## src/rtl/quad_encoder_bank_pkg.sv

```systemverilog
// Shared definitions for the quadrature encoder bank: direction codes, the forward
// Gray sequence on {A,B}, and the step classification used by every channel.
package quad_encoder_bank_pkg;

  localparam logic DIR_FWD = 1'b1;
  localparam logic DIR_REV = 1'b0;

  localparam logic [1:0] GRAY_S0 = 2'b00;
  localparam logic [1:0] GRAY_S1 = 2'b10;
  localparam logic [1:0] GRAY_S2 = 2'b11;
  localparam logic [1:0] GRAY_S3 = 2'b01;

  typedef enum logic [1:0] {
    STEP_NONE = 2'd0,
    STEP_FWD  = 2'd1,
    STEP_REV  = 2'd2,
    STEP_ILL  = 2'd3
  } step_t;

  function automatic logic [1:0] gray_fwd_next(input logic [1:0] ab);
    case (ab)
      GRAY_S0: return GRAY_S1;
      GRAY_S1: return GRAY_S2;
      GRAY_S2: return GRAY_S3;
      default: return GRAY_S0;
    endcase
  endfunction

  function automatic step_t decode_step(input logic [1:0] prev_ab, input logic [1:0] cur_ab);
    if (prev_ab == cur_ab)
      return STEP_NONE;
    else if (cur_ab == gray_fwd_next(prev_ab))
      return STEP_FWD;
    else if (prev_ab == gray_fwd_next(cur_ab))
      return STEP_REV;
    else
      return STEP_ILL;
  endfunction

endpackage

```

## src/rtl/quad_enc_channel.sv

```systemverilog
// One encoder channel: 2-flop sync and glitch filter per pin, registered x4 decode,
// signed position counter with optional saturation, last direction and sticky error.
module quad_enc_channel
  import quad_encoder_bank_pkg::*;
#(
  parameter int CNT_W    = 16,
  parameter int FILT_LEN = 3,
  parameter int SATURATE = 0
) (
  input  logic                    clk,
  input  logic                    resetb,
  input  logic                    enc_a,
  input  logic                    enc_b,
  input  logic                    cnt_clr,
  input  logic                    err_clr,
  output logic signed [CNT_W-1:0] count,
  output logic                    dir,
  output logic                    err
);

  localparam int FC_W = (FILT_LEN < 2) ? 1 : $clog2(FILT_LEN);
  localparam logic [FC_W-1:0] FC_LAST = FC_W'(FILT_LEN - 1);
  localparam logic signed [CNT_W-1:0] CNT_MAX = {1'b0, {(CNT_W-1){1'b1}}};
  localparam logic signed [CNT_W-1:0] CNT_MIN = {1'b1, {(CNT_W-1){1'b0}}};

  logic [1:0] w_raw;
  logic [1:0] r_sync1;
  logic [1:0] r_sync2;
  logic [1:0] w_filt;
  logic [1:0] r_prev_ab;
  step_t      w_step;
  step_t      r_step;
  logic signed [CNT_W-1:0] r_count;
  logic signed [CNT_W-1:0] w_cnt_next;
  logic       r_dir;
  logic       r_err;

  assign w_raw = {enc_a, enc_b};

  always_ff @(posedge clk or negedge resetb) begin
    if (!resetb) begin
      r_sync1 <= '0;
      r_sync2 <= '0;
    end else begin
      r_sync1 <= w_raw;
      r_sync2 <= r_sync1;
    end
  end

  // Bit 1 is A, bit 0 is B; each pin owns its own stability counter.
  genvar gi;
  generate
    for (gi = 0; gi < 2; gi++) begin : g_pin
      logic [FC_W-1:0] r_fcnt;
      logic            r_filt;

      always_ff @(posedge clk or negedge resetb) begin
        if (!resetb) begin
          r_fcnt <= '0;
          r_filt <= 1'b0;
        end else if (r_sync2[gi] == r_filt) begin
          r_fcnt <= '0;
        end else if (r_fcnt == FC_LAST) begin
          r_filt <= r_sync2[gi];
          r_fcnt <= '0;
        end else begin
          r_fcnt <= r_fcnt + FC_W'(1);
        end
      end

      assign w_filt[gi] = r_filt;
    end
  endgenerate

  assign w_step = decode_step(r_prev_ab, w_filt);

  always_comb begin
    w_cnt_next = r_count;
    case (r_step)
      STEP_FWD: if (!(SATURATE != 0 && r_count == CNT_MAX)) w_cnt_next = r_count + CNT_W'(1);
      STEP_REV: if (!(SATURATE != 0 && r_count == CNT_MIN)) w_cnt_next = r_count - CNT_W'(1);
      default:  w_cnt_next = r_count;
    endcase
  end

  // A clear drops any coincident step entirely; a new illegal step beats err_clr.
  always_ff @(posedge clk or negedge resetb) begin
    if (!resetb) begin
      r_prev_ab <= '0;
      r_step    <= STEP_NONE;
      r_count   <= '0;
      r_dir     <= 1'b0;
      r_err     <= 1'b0;
    end else begin
      r_prev_ab <= w_filt;
      r_step    <= w_step;
      if (cnt_clr) begin
        r_count <= '0;
      end else begin
        r_count <= w_cnt_next;
        if (r_step == STEP_FWD)
          r_dir <= DIR_FWD;
        else if (r_step == STEP_REV)
          r_dir <= DIR_REV;
      end
      if (r_step == STEP_ILL)
        r_err <= 1'b1;
      else if (err_clr)
        r_err <= 1'b0;
    end
  end

  assign count = r_count;
  assign dir   = r_dir;
  assign err   = r_err;

endmodule

```

## src/rtl/quad_encoder_bank.sv

```systemverilog
// Bank of N_CH quadrature decoders with an atomic snapshot array and a registered
// read mux; selects beyond the last channel read as zero.
module quad_encoder_bank
  import quad_encoder_bank_pkg::*;
#(
  parameter int N_CH     = 3,
  parameter int CNT_W    = 16,
  parameter int FILT_LEN = 3,
  parameter int SATURATE = 0,
  localparam int SEL_W   = (N_CH > 1) ? $clog2(N_CH) : 1
) (
  input  logic                    clk,
  input  logic                    resetb,
  input  logic [N_CH-1:0]         enc_a,
  input  logic [N_CH-1:0]         enc_b,
  input  logic [N_CH-1:0]         cnt_clr,
  input  logic [N_CH-1:0]         err_clr,
  input  logic                    snap,
  input  logic [SEL_W-1:0]        rd_sel,
  output logic signed [CNT_W-1:0] rd_count,
  output logic [N_CH-1:0]         dir,
  output logic [N_CH-1:0]         err
);

  localparam int N_TBL = 2 ** SEL_W;

  logic signed [CNT_W-1:0] w_count  [N_CH];
  logic signed [CNT_W-1:0] w_rd_tbl [N_TBL];
  logic signed [CNT_W-1:0] r_rd_count;

  genvar gi;
  generate
    for (gi = 0; gi < N_CH; gi++) begin : g_ch
      logic signed [CNT_W-1:0] r_shadow;

      quad_enc_channel #(
        .CNT_W   (CNT_W),
        .FILT_LEN(FILT_LEN),
        .SATURATE(SATURATE)
      ) u_chan (
        .clk    (clk),
        .resetb (resetb),
        .enc_a  (enc_a[gi]),
        .enc_b  (enc_b[gi]),
        .cnt_clr(cnt_clr[gi]),
        .err_clr(err_clr[gi]),
        .count  (w_count[gi]),
        .dir    (dir[gi]),
        .err    (err[gi])
      );

      // Shadow sees the live value before this edge, so a coincident step or clear is excluded.
      always_ff @(posedge clk or negedge resetb) begin
        if (!resetb)
          r_shadow <= '0;
        else if (snap)
          r_shadow <= w_count[gi];
      end

      assign w_rd_tbl[gi] = r_shadow;
    end

    for (gi = N_CH; gi < N_TBL; gi++) begin : g_pad
      assign w_rd_tbl[gi] = '0;
    end
  endgenerate

  always_ff @(posedge clk or negedge resetb) begin
    if (!resetb)
      r_rd_count <= '0;
    else
      r_rd_count <= w_rd_tbl[rd_sel];
  end

  assign rd_count = r_rd_count;

endmodule

```

## config.mk

```make
export PLATFORM = ihp-sg13g2
export DESIGN_NAME = quad_encoder_bank
export DESIGN_NICKNAME = d
export VERILOG_FILES = /design/src/rtl/quad_encoder_bank_pkg.sv /design/src/rtl/quad_enc_channel.sv /design/src/rtl/quad_encoder_bank.sv
export SDC_FILE = /design/constraint.sdc
export NUM_CORES = 1
export LEC_CHECK = 0
export BUFFER_PORTS_ARGS = -buffer_cell sg13g2_buf_2
export CORE_MARGIN = 18
export CORE_UTILIZATION = 47
export CTS_CLUSTER_DIAMETER = 100
export DETAILED_ROUTE_END_ITERATION = 6
export GPL_ROUTABILITY_DRIVEN = 0
export HOLD_SLACK_MARGIN = 0.15
export PLACE_DENSITY = 0.66
export SLEW_MARGIN = 15
export SYNTH_ARGS = -nofsm -noshare
export SYNTH_HDL_FRONTEND = slang
export SYNTH_SLANG_ARGS = --single-unit
```

## constraint.sdc

```tcl
create_clock -name clk -period 1.8 [get_ports clk]
set_clock_uncertainty 0.15 [all_clocks]
set_input_delay 0.27 -clock clk [delete_from_list [all_inputs] [get_ports clk]]
set_output_delay 0.27 -clock clk [all_outputs]
set_load 0.01 [all_outputs]
```

# == Word level (Yosys, flattened, before mapping) ==
# Cells that the tools add are included.
# word_totals
regBits,160
input_bits,17
elab_cells,183
out_inout_bits,22
# classes
addsub,12
n_reduce_logical,24
n_lt_le_gt_ge,1
n_mux,57
eq_ne,42
bitwise,10
# op_table
cell,n
$pmux W16 S2,3
$mux W16,5
$mux W2,27
$add A16 B2 Y16 const B,3
$eq A2 B2 Y1 const B,24
$sub A16 B2 Y16 const B,3
$pmux W2 S3,6
$bmux W16 S2,1
$eq A2 B2 Y1,9
$reduce_and A2 Y1,9
$mux W1,15
$add A2 B1 Y2 const B,6
$logic_not A2 Y1,6
$reduce_bool A2 Y1,6
$not A1 Y1,9
$reduce_bool A3 Y1,3
$eq A1 B1 Y1,6
$eq A2 B1 Y1 const B,3
$ge A3 B3 Y1 const B,1
$not A2 Y3,1

# == Depth between registers and ports, before layout ==
# Gate-level depths: netlist (run 1).
# logic_depth
word_depth,10
ltp_mapped,9

# == Hierarchy ==
# A second synthesis (run 1) with hierarchy kept.
# unflattened
cells_unflattened,651
hier_area_um2,13529.5
# by_module_without_submodules
mod,area_per_inst_um2,cells_each,seq_area_each_um2,instances
quad_enc_channel,2844.8,160,1567.6,3
quad_encoder_bank,4995.0,171,3135.3,1

# == Worst setup path after synthesis (run 1) ==
# No wires, ideal clock.
# synth_timing
kind,register to register
start,register g_ch[0].u_chan.r_count[0]
end,register g_ch[0].u_chan.r_count[13]
slack_ns,0.303
required_time_ns,1.528
synth_period_minus_slack_ns,1.497
arrival_time_ns,1.225
n_path_buf,1
setup_ns,0.122
stages_incl_launch_ff,8
cell_sequence,dfrbpq_1 -> buf_16 -> nand4_1 -> or3_1 -> a221oi_1 -> mux2_1 -> xor2_1 -> nor2_1
# synth_via
elab_chain_len,3
elab_cells_between_ends,4
classes_between,2 x add/sub; 2 x mux
# synth_rtl
item,line_no,text
start: declaration,quad_enc_channel.sv:33,logic signed [CNT_W-1:0] r_count;
start signal: assignment,quad_enc_channel.sv:100,r_count <= w_cnt_next;
$sub A16 B2 Y16 / $add A16 B2 Y16 (equally long branches),"quad_enc_channel.sv:81, quad_enc_channel.sv:80",
$pmux W16 S2 *,quad_enc_channel.sv:79,case (r_step)
$mux W16 *,quad_enc_channel.sv:97,if (cnt_clr) begin
# Every way passes the cells marked *; elsewhere a longest branch is shown, timed or not.
# A chain may end at the register's enable or synchronous reset.

# == Worst setup path in the final report (run 1) ==
# layout_timing
start,register g_ch[0].u_chan.r_count[8]
end,register g_ch[0].u_chan.r_count[12]
# Same word-level chain as after synthesis.

==> results of run 1 <==
layout by cell type, fill, tap and decap left out, types with 3 or more instances in the layout:
cell type,count
or4_1,4
and4_1,3
or3_1,5
nor4_1,4
nand4_1,8
o21ai_1,53
nand2_1,42
xnor2_1,33
nand3_1,13
and3_1,4
inv_1,23
or2_1,7
mux2_1,63
buf_8,33
nor4_2,4
nor2b_1,26
a21oi_1,41
xor2_1,18
buf_2,38
nand2b_1,11
buf_16,16
a22oi_1,7
dlygate4sd3_1,46
and2_1,11
buf_1,64
dfrbpq_1,160
nor2_1,71
nor3_1,20
metrics by stage:
step	utilization	hold WS [ns]	power (mW)	std cells	cell area, um2
finish	0.570	0.151	14.5	841	16100
global route	0.570	0.163	15.2	841	16100
CTS	0.570	0.150	14.6	841	16100
detailed placement	0.490	0.0342	10.4	746	13800
global placement	0.490	0.0345	10.3	746	13800
floorplan	-	0.0336	9.85	709	13600
kinds of logic (layout without fill, tap and decap cells):
logic type,count (synthesis),count (layout),share of synthesized area
DFF,160,160,0.577
and+or+nand+nor,242,242,0.159
xor gates and xnor gates,51,51,0.0545
buffers and inverters,89,221,0.0545
muxes,63,63,0.0841
AOI/OAI and AO/OA,104,104,0.0713
how the worst max path moves through the flow:
stage                             from                        to  slack, ns
3_5_place_dp   g_ch[0].u_chan.count[0]  g_ch[0].u_chan.count[12]       0.24
2_1_floorplan  g_ch[0].u_chan.count[0]  g_ch[0].u_chan.count[13]       0.30
4_1_cts        g_ch[0].u_chan.count[0]  g_ch[0].u_chan.count[12]       0.22
3_3_place_gp   g_ch[0].u_chan.count[0]  g_ch[0].u_chan.count[13]       0.27
6_report       g_ch[0].u_chan.count[8]  g_ch[0].u_chan.count[12]       0.23
5_1_grt        g_ch[0].u_chan.count[0]  g_ch[0].u_chan.count[12]       0.12
cell type report:
| cell class | instances | area share |
|---|---|---|
| flip-flops and latches | 160 | 0.488 |
| multi-input cells | 460 | 0.312 |
| repair buffers | 149 | 0.0981 |
| clock buffers | 49 | 0.0937 |
| inverters | 23 | 0.00780 |
critical path, stage by stage, from the launching register on:
cell,delay (ns)
dfrbpq_1,0.26
nand4_1,0.19
or3_1,0.17
a221oi_1,0.29
mux2_1,0.24
xnor2_1,0.09
nor2_1,0.06
flip-flops by register name, indices dropped and copies added, names as in the netlist:
| register | count |
|---|---|
| g_ch.r_shadow | 48 |
| g_ch.u_chan.count | 48 |
| rd_count | 16 |
| g_ch.u_chan.g_pin.r_fcnt | 12 |
| g_ch.u_chan.g_pin.r_filt | 6 |
| g_ch.u_chan.r_prev_ab | 6 |
| g_ch.u_chan.r_step | 6 |
| g_ch.u_chan.r_sync1 | 6 |
| g_ch.u_chan.r_sync2 | 6 |
| g_ch.u_chan.dir | 3 |
| g_ch.u_chan.err | 3 |
repair_timing:
action                                 in CTS  in global routing
setup endpoints to repair                   0                  0
endpoints found under the hold margin      81                  0
hold buffers                               46                  0
setup buffers                               0                  0
per-layer routing:
metal | vias to the layer above | wire [um] | global-route usage
Metal5 | - | 0 | 0
Metal1 | 2762 | - | -
Metal3 | 65 | 9050 | 0.108
Metal4 | 0 | 343 | 0
Metal2 | 2405 | 11600 | 0.173
power by group through the flow:
| stage | registers, mW | logic, mW | clock network, mW |
|---|---|---|---|
| after floorplan | 7.16 | 2.68 | 0 |
| after global placement | 7.59 | 2.71 | 0 |
| after detailed placement | 7.65 | 2.79 | 0 |
| after CTS | 7.59 | 3.14 | 3.82 |
| after global routing | 7.74 | 3.46 | 3.98 |
| final | 7.59 | 3.15 | 3.78 |
==> results.ini, run 1 <==
[cells_and_area]
area_growth_pct=18.1
multi_input_area_mm2=0.00501
drive_gt1_frac=0.119
nets=860
diodes=0
fill_cells=1458
register_area_mm2=0.00784

[route]
via_per_inst=6.22
vias=5232
wirelength_um=21000
drt-initial-drc-count=313
final_antenna_net_count=0
wl_per_cell_um=25.0
drc=0
first_pass_iters=4

[clocking]
cts_buffer_depth=3
cts_root_buf=buf_8
path_clk_slew_ns=0.03
cts_inserted_buffers=49
ctsResizeCount=0
cts.sinks=160
cts_tree=done
clkLatencyLatePin_ns=0.37
h-tree-depth=5

[power_and_ir_drop]
ir_worst_vdd_mv=10.3
p_clk_frac=0.260
p_leak_nw=874
p_int_mw=11.2
seq_power_share=0.523
power_density_mw_per_mm2=904
p_sw_frac=0.231
power_frac_comb=0.217
switchingPower_mw=3.35

[worst_setup_path]
arrival_ns=1.66
critPathLaunchType=register
rrSetupSlack_ns=0.23
path_max_fanout=7
rr_endpoint=g_ch[0].u_chan.count[12]
cp-end-kind=register
rr_worst_depth=6
rr_startpoint=g_ch[0].u_chan.count[8]
path_class=reg -> reg
cp.required_ns=1.89

[sta]
fin_setup_tns_ns=0
final_critical_path_setup_slack_ns=0.233
setup_viol=0
drv_fanout=1
timing.final.crit_share=0.871
grt_setup_unrepaired=false
post-route-min-period_ns=1.57
tightest_slew_ns=0.329
finalHoldViolations=0
fmax_mhz=638
slew_viol_final=0
maxSlewHeadroom=0.869

[die]
ios=39
core_area_mm2=0.0282
rows=44
die_x_um=206
dieArea_mm2=0.0425
die_h_um=206
taps=0
start_util=0.482

[run_status]
violations=max-fanout violations
status=finished with violations

[min_path]
hold_end=g_ch[1].u_chan.err
hp-class=reg -> reg
worstHoldStart=g_ch[1].u_chan.err
whs_path_depth=2

[placed_design]
hpwl_um=15000
place_ws_ns=0.235
port_buffers=38

[synthesis]
yosysMostFrequentCell=dfrbpq_1
synth_top_cell_by_area=dfrbpq_1
synthCells=709
synth.avg_cell_area_um2=19.2
ys_types=35
synth_nets=726
seq_area_frac_synth=0.577
yosysWarnings=1
syn-cell-area_mm2=0.0136
synth.top_cells.by_area=dfrbpq_1, mux2_1, nor2_1, o21ai_1, xnor2_1
yosysTopAreaCellShare=0.577
ys.flop_type=dfrbpq_1
ys_top_cells_by_count=dfrbpq_1, nor2_1, mux2_1, o21ai_1, buf_1
synth-seq-cells=160

[grt]
grt_usage=0.0685
grt_pass1_vias=5443
antenna_found_initial=0
grt_start_max_net_pins=17
grt_first_pass_wirelength_um=34300
grt_overflow=0

[job]
max_cap_viol_count=0

Power figures use the tool's default switching activity.
==> inputs of run 2 (changes only) <==
--- a/config.mk
+++ b/config.mk
@@ -16,4 +16,5 @@
 export SLEW_MARGIN = 15
 export SYNTH_ARGS = -nofsm -noshare
 export SYNTH_HDL_FRONTEND = slang
+export SYNTH_HIERARCHICAL = 1
 export SYNTH_SLANG_ARGS = --single-unit
==> results.ini, run 2 <==
[grt]
grt_usage=0.0685
antenna_found_initial=0
grt_overflow=0
grt_pass1_vias=5375
grt_start_max_net_pins=17
grt_first_pass_wirelength_um=34100

[placed_design]
placed_cells=725
hpwl_um=15000
dpl_cell_area_mm2=0.0140
place_ws_ns=0.323
port_buffers=38

[worst_setup_path]
arrival_ns=1.59
rr_endpoint=g_ch[1].u_chan/count[13]
rr_worst_depth=5
cpPeakStageDelay_ns=0.30
cp.required_ns=1.90
path_max_fanout=8
rrSetupSlack_ns=0.31
critPathLaunchType=register
worst_path_max_delay_cell=nor4_2
path_class=reg -> reg
crit_path_frequent_cell=nand4_1
crit_chain=nand4_1 > nor4_2 > nand4_1 > and3_1 > nor3_2
rr_startpoint=g_ch[1].u_chan/count[5]
cp-end-kind=register

[min_path]
whs_path_depth=2
worstHoldStart=g_ch[2].u_chan/err
hold_end=g_ch[2].u_chan/err
hp-class=reg -> reg

[route]
routed-wl-metal3_um=9080
first_pass_iters=4
vias=5112
metal4_length_um=356
final_antenna_net_count=0
drt-initial-drc-count=268
wirelength_metal2_um=11500
wl_per_cell_um=25.5
drc=0
via_per_inst=6.22
wirelength_um=21000

[run_status]
status=finished with violations
violations=max-fanout violations

[cells_and_area]
diodes=0
final_common_cell=dfrbpq_1
nets=841
drive_gt1_frac=0.133
layout_common_cells=dfrbpq_1, mux2_1, nor2_1
area_growth_pct=20.3
fill_cells=1403
layout.cells.non_filler=822
fin_util=0.579
design_area_mm2=0.0163

[sta]
post-route-min-period_ns=1.49
final_critical_path_setup_slack_ns=0.308
holdWs_ns=0.156
maxSlewHeadroom=0.876
finalHoldViolations=0
fin_setup_tns_ns=0
timing.final.crit_share=0.829
tightest_slew_ns=0.312
grt_setup_unrepaired=false
slew_viol_final=0
drv_fanout=1
setup_viol=0
fmax_mhz=670

[synthesis]
syn-cell-area_mm2=0.0135
seq_area_frac_synth=0.579
synth_top_cell_by_area=dfrbpq_1
synthCells=651
yosysMostFrequentCell=dfrbpq_1
ys_types=31
synth-seq-cells=160
synth_nets=668
ys_top_cells_by_count=dfrbpq_1, mux2_1, nor2_1, a21oi_1, inv_1
ys.flop_type=dfrbpq_1
synth.avg_cell_area_um2=20.8
synth.top_cells.by_area=dfrbpq_1, mux2_1, nor2_1, xor2_1, a21oi_1
yosysTopAreaCellShare=0.579
yosysWarnings=6

[power_and_ir_drop]
p_leak_nw=865
finalPower_mw=14.3
ir_worst_vdd_mv=9.68
power_density_mw_per_mm2=876

[die]
core_area_mm2=0.0281
die_x_um=206
ios=39
start_util=0.481
taps=0
die_h_um=206
dieArea_mm2=0.0423
rows=44

[clocking]
cts.sinks=160
cts_tree=done
clkLatencyLatePin_ns=0.37
cts_inserted_buffers=49
cts_buffer_depth=3
h-tree-depth=5
cts_setup_buffers=0
path_clk_slew_ns=0.03
cts_root_buf=buf_8
ctsResizeCount=0

[job]
max_cap_viol_count=0

## run 2: cell count changes after synthesis, sizes merged, moves of 10 or more
cell and delta:
o21ai -38, xnor2 -12, inv +10, mux2 +26, nor2 -10, nand2 -26, nor3 +13, buf -46
## run 2: how the worst max path moves through the flow
stage | cells after the start | startpoint | slack, ns | endpoint
after floorplan | 5 | g_ch[0].u_chan/count[5] | 0.52 | g_ch[0].u_chan/count[13]
after global placement | 5 | g_ch[1].u_chan/count[5] | 0.39 | g_ch[1].u_chan/count[13]
after detailed placement | 5 | g_ch[1].u_chan/count[5] | 0.32 | g_ch[1].u_chan/count[13]
after CTS | 5 | g_ch[1].u_chan/count[5] | 0.32 | g_ch[1].u_chan/count[13]
after global routing | 5 | g_ch[1].u_chan/count[5] | 0.19 | g_ch[1].u_chan/count[13]
final | 5 | g_ch[1].u_chan/count[5] | 0.31 | g_ch[1].u_chan/count[13]
## run 2: final cells by class
class / instances / area (um2) / area share
Timing Repair Buffer: 142 / 1570 / 0.0967
Inverter: 33 / 180 / 0.0110
Multi-Input combinational cell: 438 / 5180 / 0.318
Sequential cell: 160 / 7840 / 0.482
Clock buffer: 49 / 1500 / 0.0924
## run 2: worst max-delay path, delay by kind of cell (launching register included)
| family | cells | cell delay [ns] |
|---|---|---|
| flops | 1 | 0.26 |
| simple gates | 5 | 0.96 |
## run 2: kinds of logic after synthesis
kind of cell | after synthesis | synth area share
buffers and inverters | 53 | 0.0380
AOI/OAI and AO/OA | 69 | 0.0495
DFF | 160 | 0.579
and+or+nand+nor | 235 | 0.166
xor gates and xnor gates | 45 | 0.0483
muxes | 89 | 0.119
## run 2: power by group
group	internal, mW	switching [mW]
clock network	2.63	1.16
registers	6.64	0.773
logic	1.75	1.29
total	11.0	3.22
## run 2: timing repair
item / in CTS / in global routing
endpoints found under the hold margin: 117 / 0
hold buffers: 48 / 0
setup endpoints to repair: 0 / 0
## run 2: per-layer routing
metal   vias to the layer above  GRT usage  part of all wire
Metal1                     2743          -                 -
Metal2                     2303      0.176              0.55
Metal3                       66      0.105              0.43
Metal4                        0    0.00116             0.017
Metal5                        -          0                 0
==> inputs of run 3 (changes only) <==
==> constraint.sdc (replaced) <==
create_clock -name clk -period 1.5 [get_ports clk]
set_clock_uncertainty 0.15 [all_clocks]
set_input_delay 0.225 -clock clk [delete_from_list [all_inputs] [get_ports clk]]
set_output_delay 0.225 -clock clk [all_outputs]
set_load 0.01 [all_outputs]
==> results.ini, run 3 (synthesis gave the netlist of run 2 again) <==
[clocking]
cts_buffer_depth=3
ctsResizeCount=0
cts_inserted_buffers=49
cts_root_buf=buf_8
clkLatencyLatePin_ns=0.37
cts.sinks=160
cts_tree=done
path_clk_slew_ns=0.03
h-tree-depth=5

[placed_design]
hpwl_um=15100
port_buffers=38
place_ws_ns=0.0651

[job]
max_cap_viol_count=0

[die]
taps=0
ios=39
die_h_um=206
die_x_um=206
dieArea_mm2=0.0423
rows=44
core_area_mm2=0.0281
start_util=0.481

[cells_and_area]
fill_cells=1392
layout_common_cells=dfrbpq_1, mux2_1, nor2_1
fin_util=0.586
drive_gt1_frac=0.137
final_common_cell=dfrbpq_1
multi_input_area_mm2=0.00518
nets=860
diodes=0
register_area_mm2=0.00784
area_growth_pct=21.7

[route]
final_antenna_net_count=0
first_pass_iters=4
wirelength_um=21200
vias=5233
drc=0
drt-initial-drc-count=259
via_per_inst=6.22
wl_per_cell_um=25.1

[power_and_ir_drop]
ir_worst_vdd_mv=8.16
p_sw_frac=0.227
switchingPower_mw=3.88
p_clk_frac=0.265
p_int_mw=13.2
power_frac_comb=0.216
seq_power_share=0.518
p_leak_nw=859
finalPower_mw=17.1
power_density_mw_per_mm2=1040

[grt]
grt_usage=0.0692
grt_pass1_vias=5522
grt_first_pass_wirelength_um=34600
antenna_found_initial=0
grt_overflow=0
grt_start_max_net_pins=17

[sta]
setup_viol=0
slew_viol_final=0
fmax_mhz=695
post-route-min-period_ns=1.44
finalHoldViolations=0
timing.final.crit_share=0.959
drv_fanout=1
holdWs_ns=0.154
final_critical_path_setup_slack_ns=0.0616
maxSlewHeadroom=0.904
tightest_slew_ns=0.242

[worst_setup_path]
cp-end-kind=register
path_max_fanout=8
critPathLaunchType=input port
path_class=in -> reg
cp.required_ns=1.60
arrival_ns=1.54

[min_path]
hp-class=reg -> reg

[run_status]
violations=max-fanout violations
status=finished with violations

run 3: changes by cell type in the layout (fill, tap and decap cells not counted), sizes merged:
cell         previous run  this run
buf                   143       158
dlygate4sd3            48        52
run 3: worst paths after layout:
check	startpoint	to	slack, ns	cells past startpoint
min in group asynchronous	resetb	g_ch[2].u_chan/count[15]	0.44	3
setup reg to reg	g_ch[1].u_chan/count[2]	g_ch[1].u_chan/count[13]	0.10	6
hold reg to reg	g_ch[2].u_chan/err	g_ch[2].u_chan/err	0.15	2
setup / recovery	rd_sel[1]	rd_count[8]	0.06	6
max in group asynchronous	resetb	g_ch[1].u_chan/count[12]	0.38	4
hold / removal	g_ch[2].u_chan/err	g_ch[2].u_chan/err	0.15	2
run 3: worst max-delay path, stage by stage:
cell	delay, ns
dlygate4sd3_1	0.34
buf_2	0.12
buf_2	0.16
mux2_1	0.20
mux2_1	0.12
dlygate4sd3_1	0.37
run 3: power groups by stage:
| stage | clock (mW) | sequential, mW | combinational (mW) |
|---|---|---|---|
| after floorplan | 0 | 8.67 | 2.55 |
| after global placement | 0 | 8.90 | 3.18 |
| after detailed placement | 0 | 8.96 | 3.24 |
| after CTS | 4.58 | 8.89 | 3.69 |
| after global routing | 4.78 | 9.04 | 4.09 |
| final | 4.55 | 8.88 | 3.70 |
run 3: timing repair:
item,4_1_cts,5_1_grt
hold buffers,50,2
setup endpoints to repair,0,4
endpoints found under the hold margin,139,2
setup buffers,0,6
run 3: routing by layer:
layer,global-route usage,routed length [um],vias to the layer above
Metal2,0.178,11600,2350
Metal1,-,-,2797
Metal3,0.106,9020,86
Metal4,0.000843,499,0
Metal5,0,0,-
run 3: final cells by class:
cell class,instances,share of cell area
repair buffers,161,0.107
multi-input cells,438,0.314
flip-flops and latches,160,0.476
clock buffers,49,0.0913
inverters,33,0.0109
run 3: per-stage QoR:
stage	area [um2]	std cells	setup TNS (ns)
floorplan	13500	651	0
finish	16500	841	0
detailed placement	14100	734	0
CTS	16400	833	0
global route	16500	841	-0.0194
global placement	14100	734	0
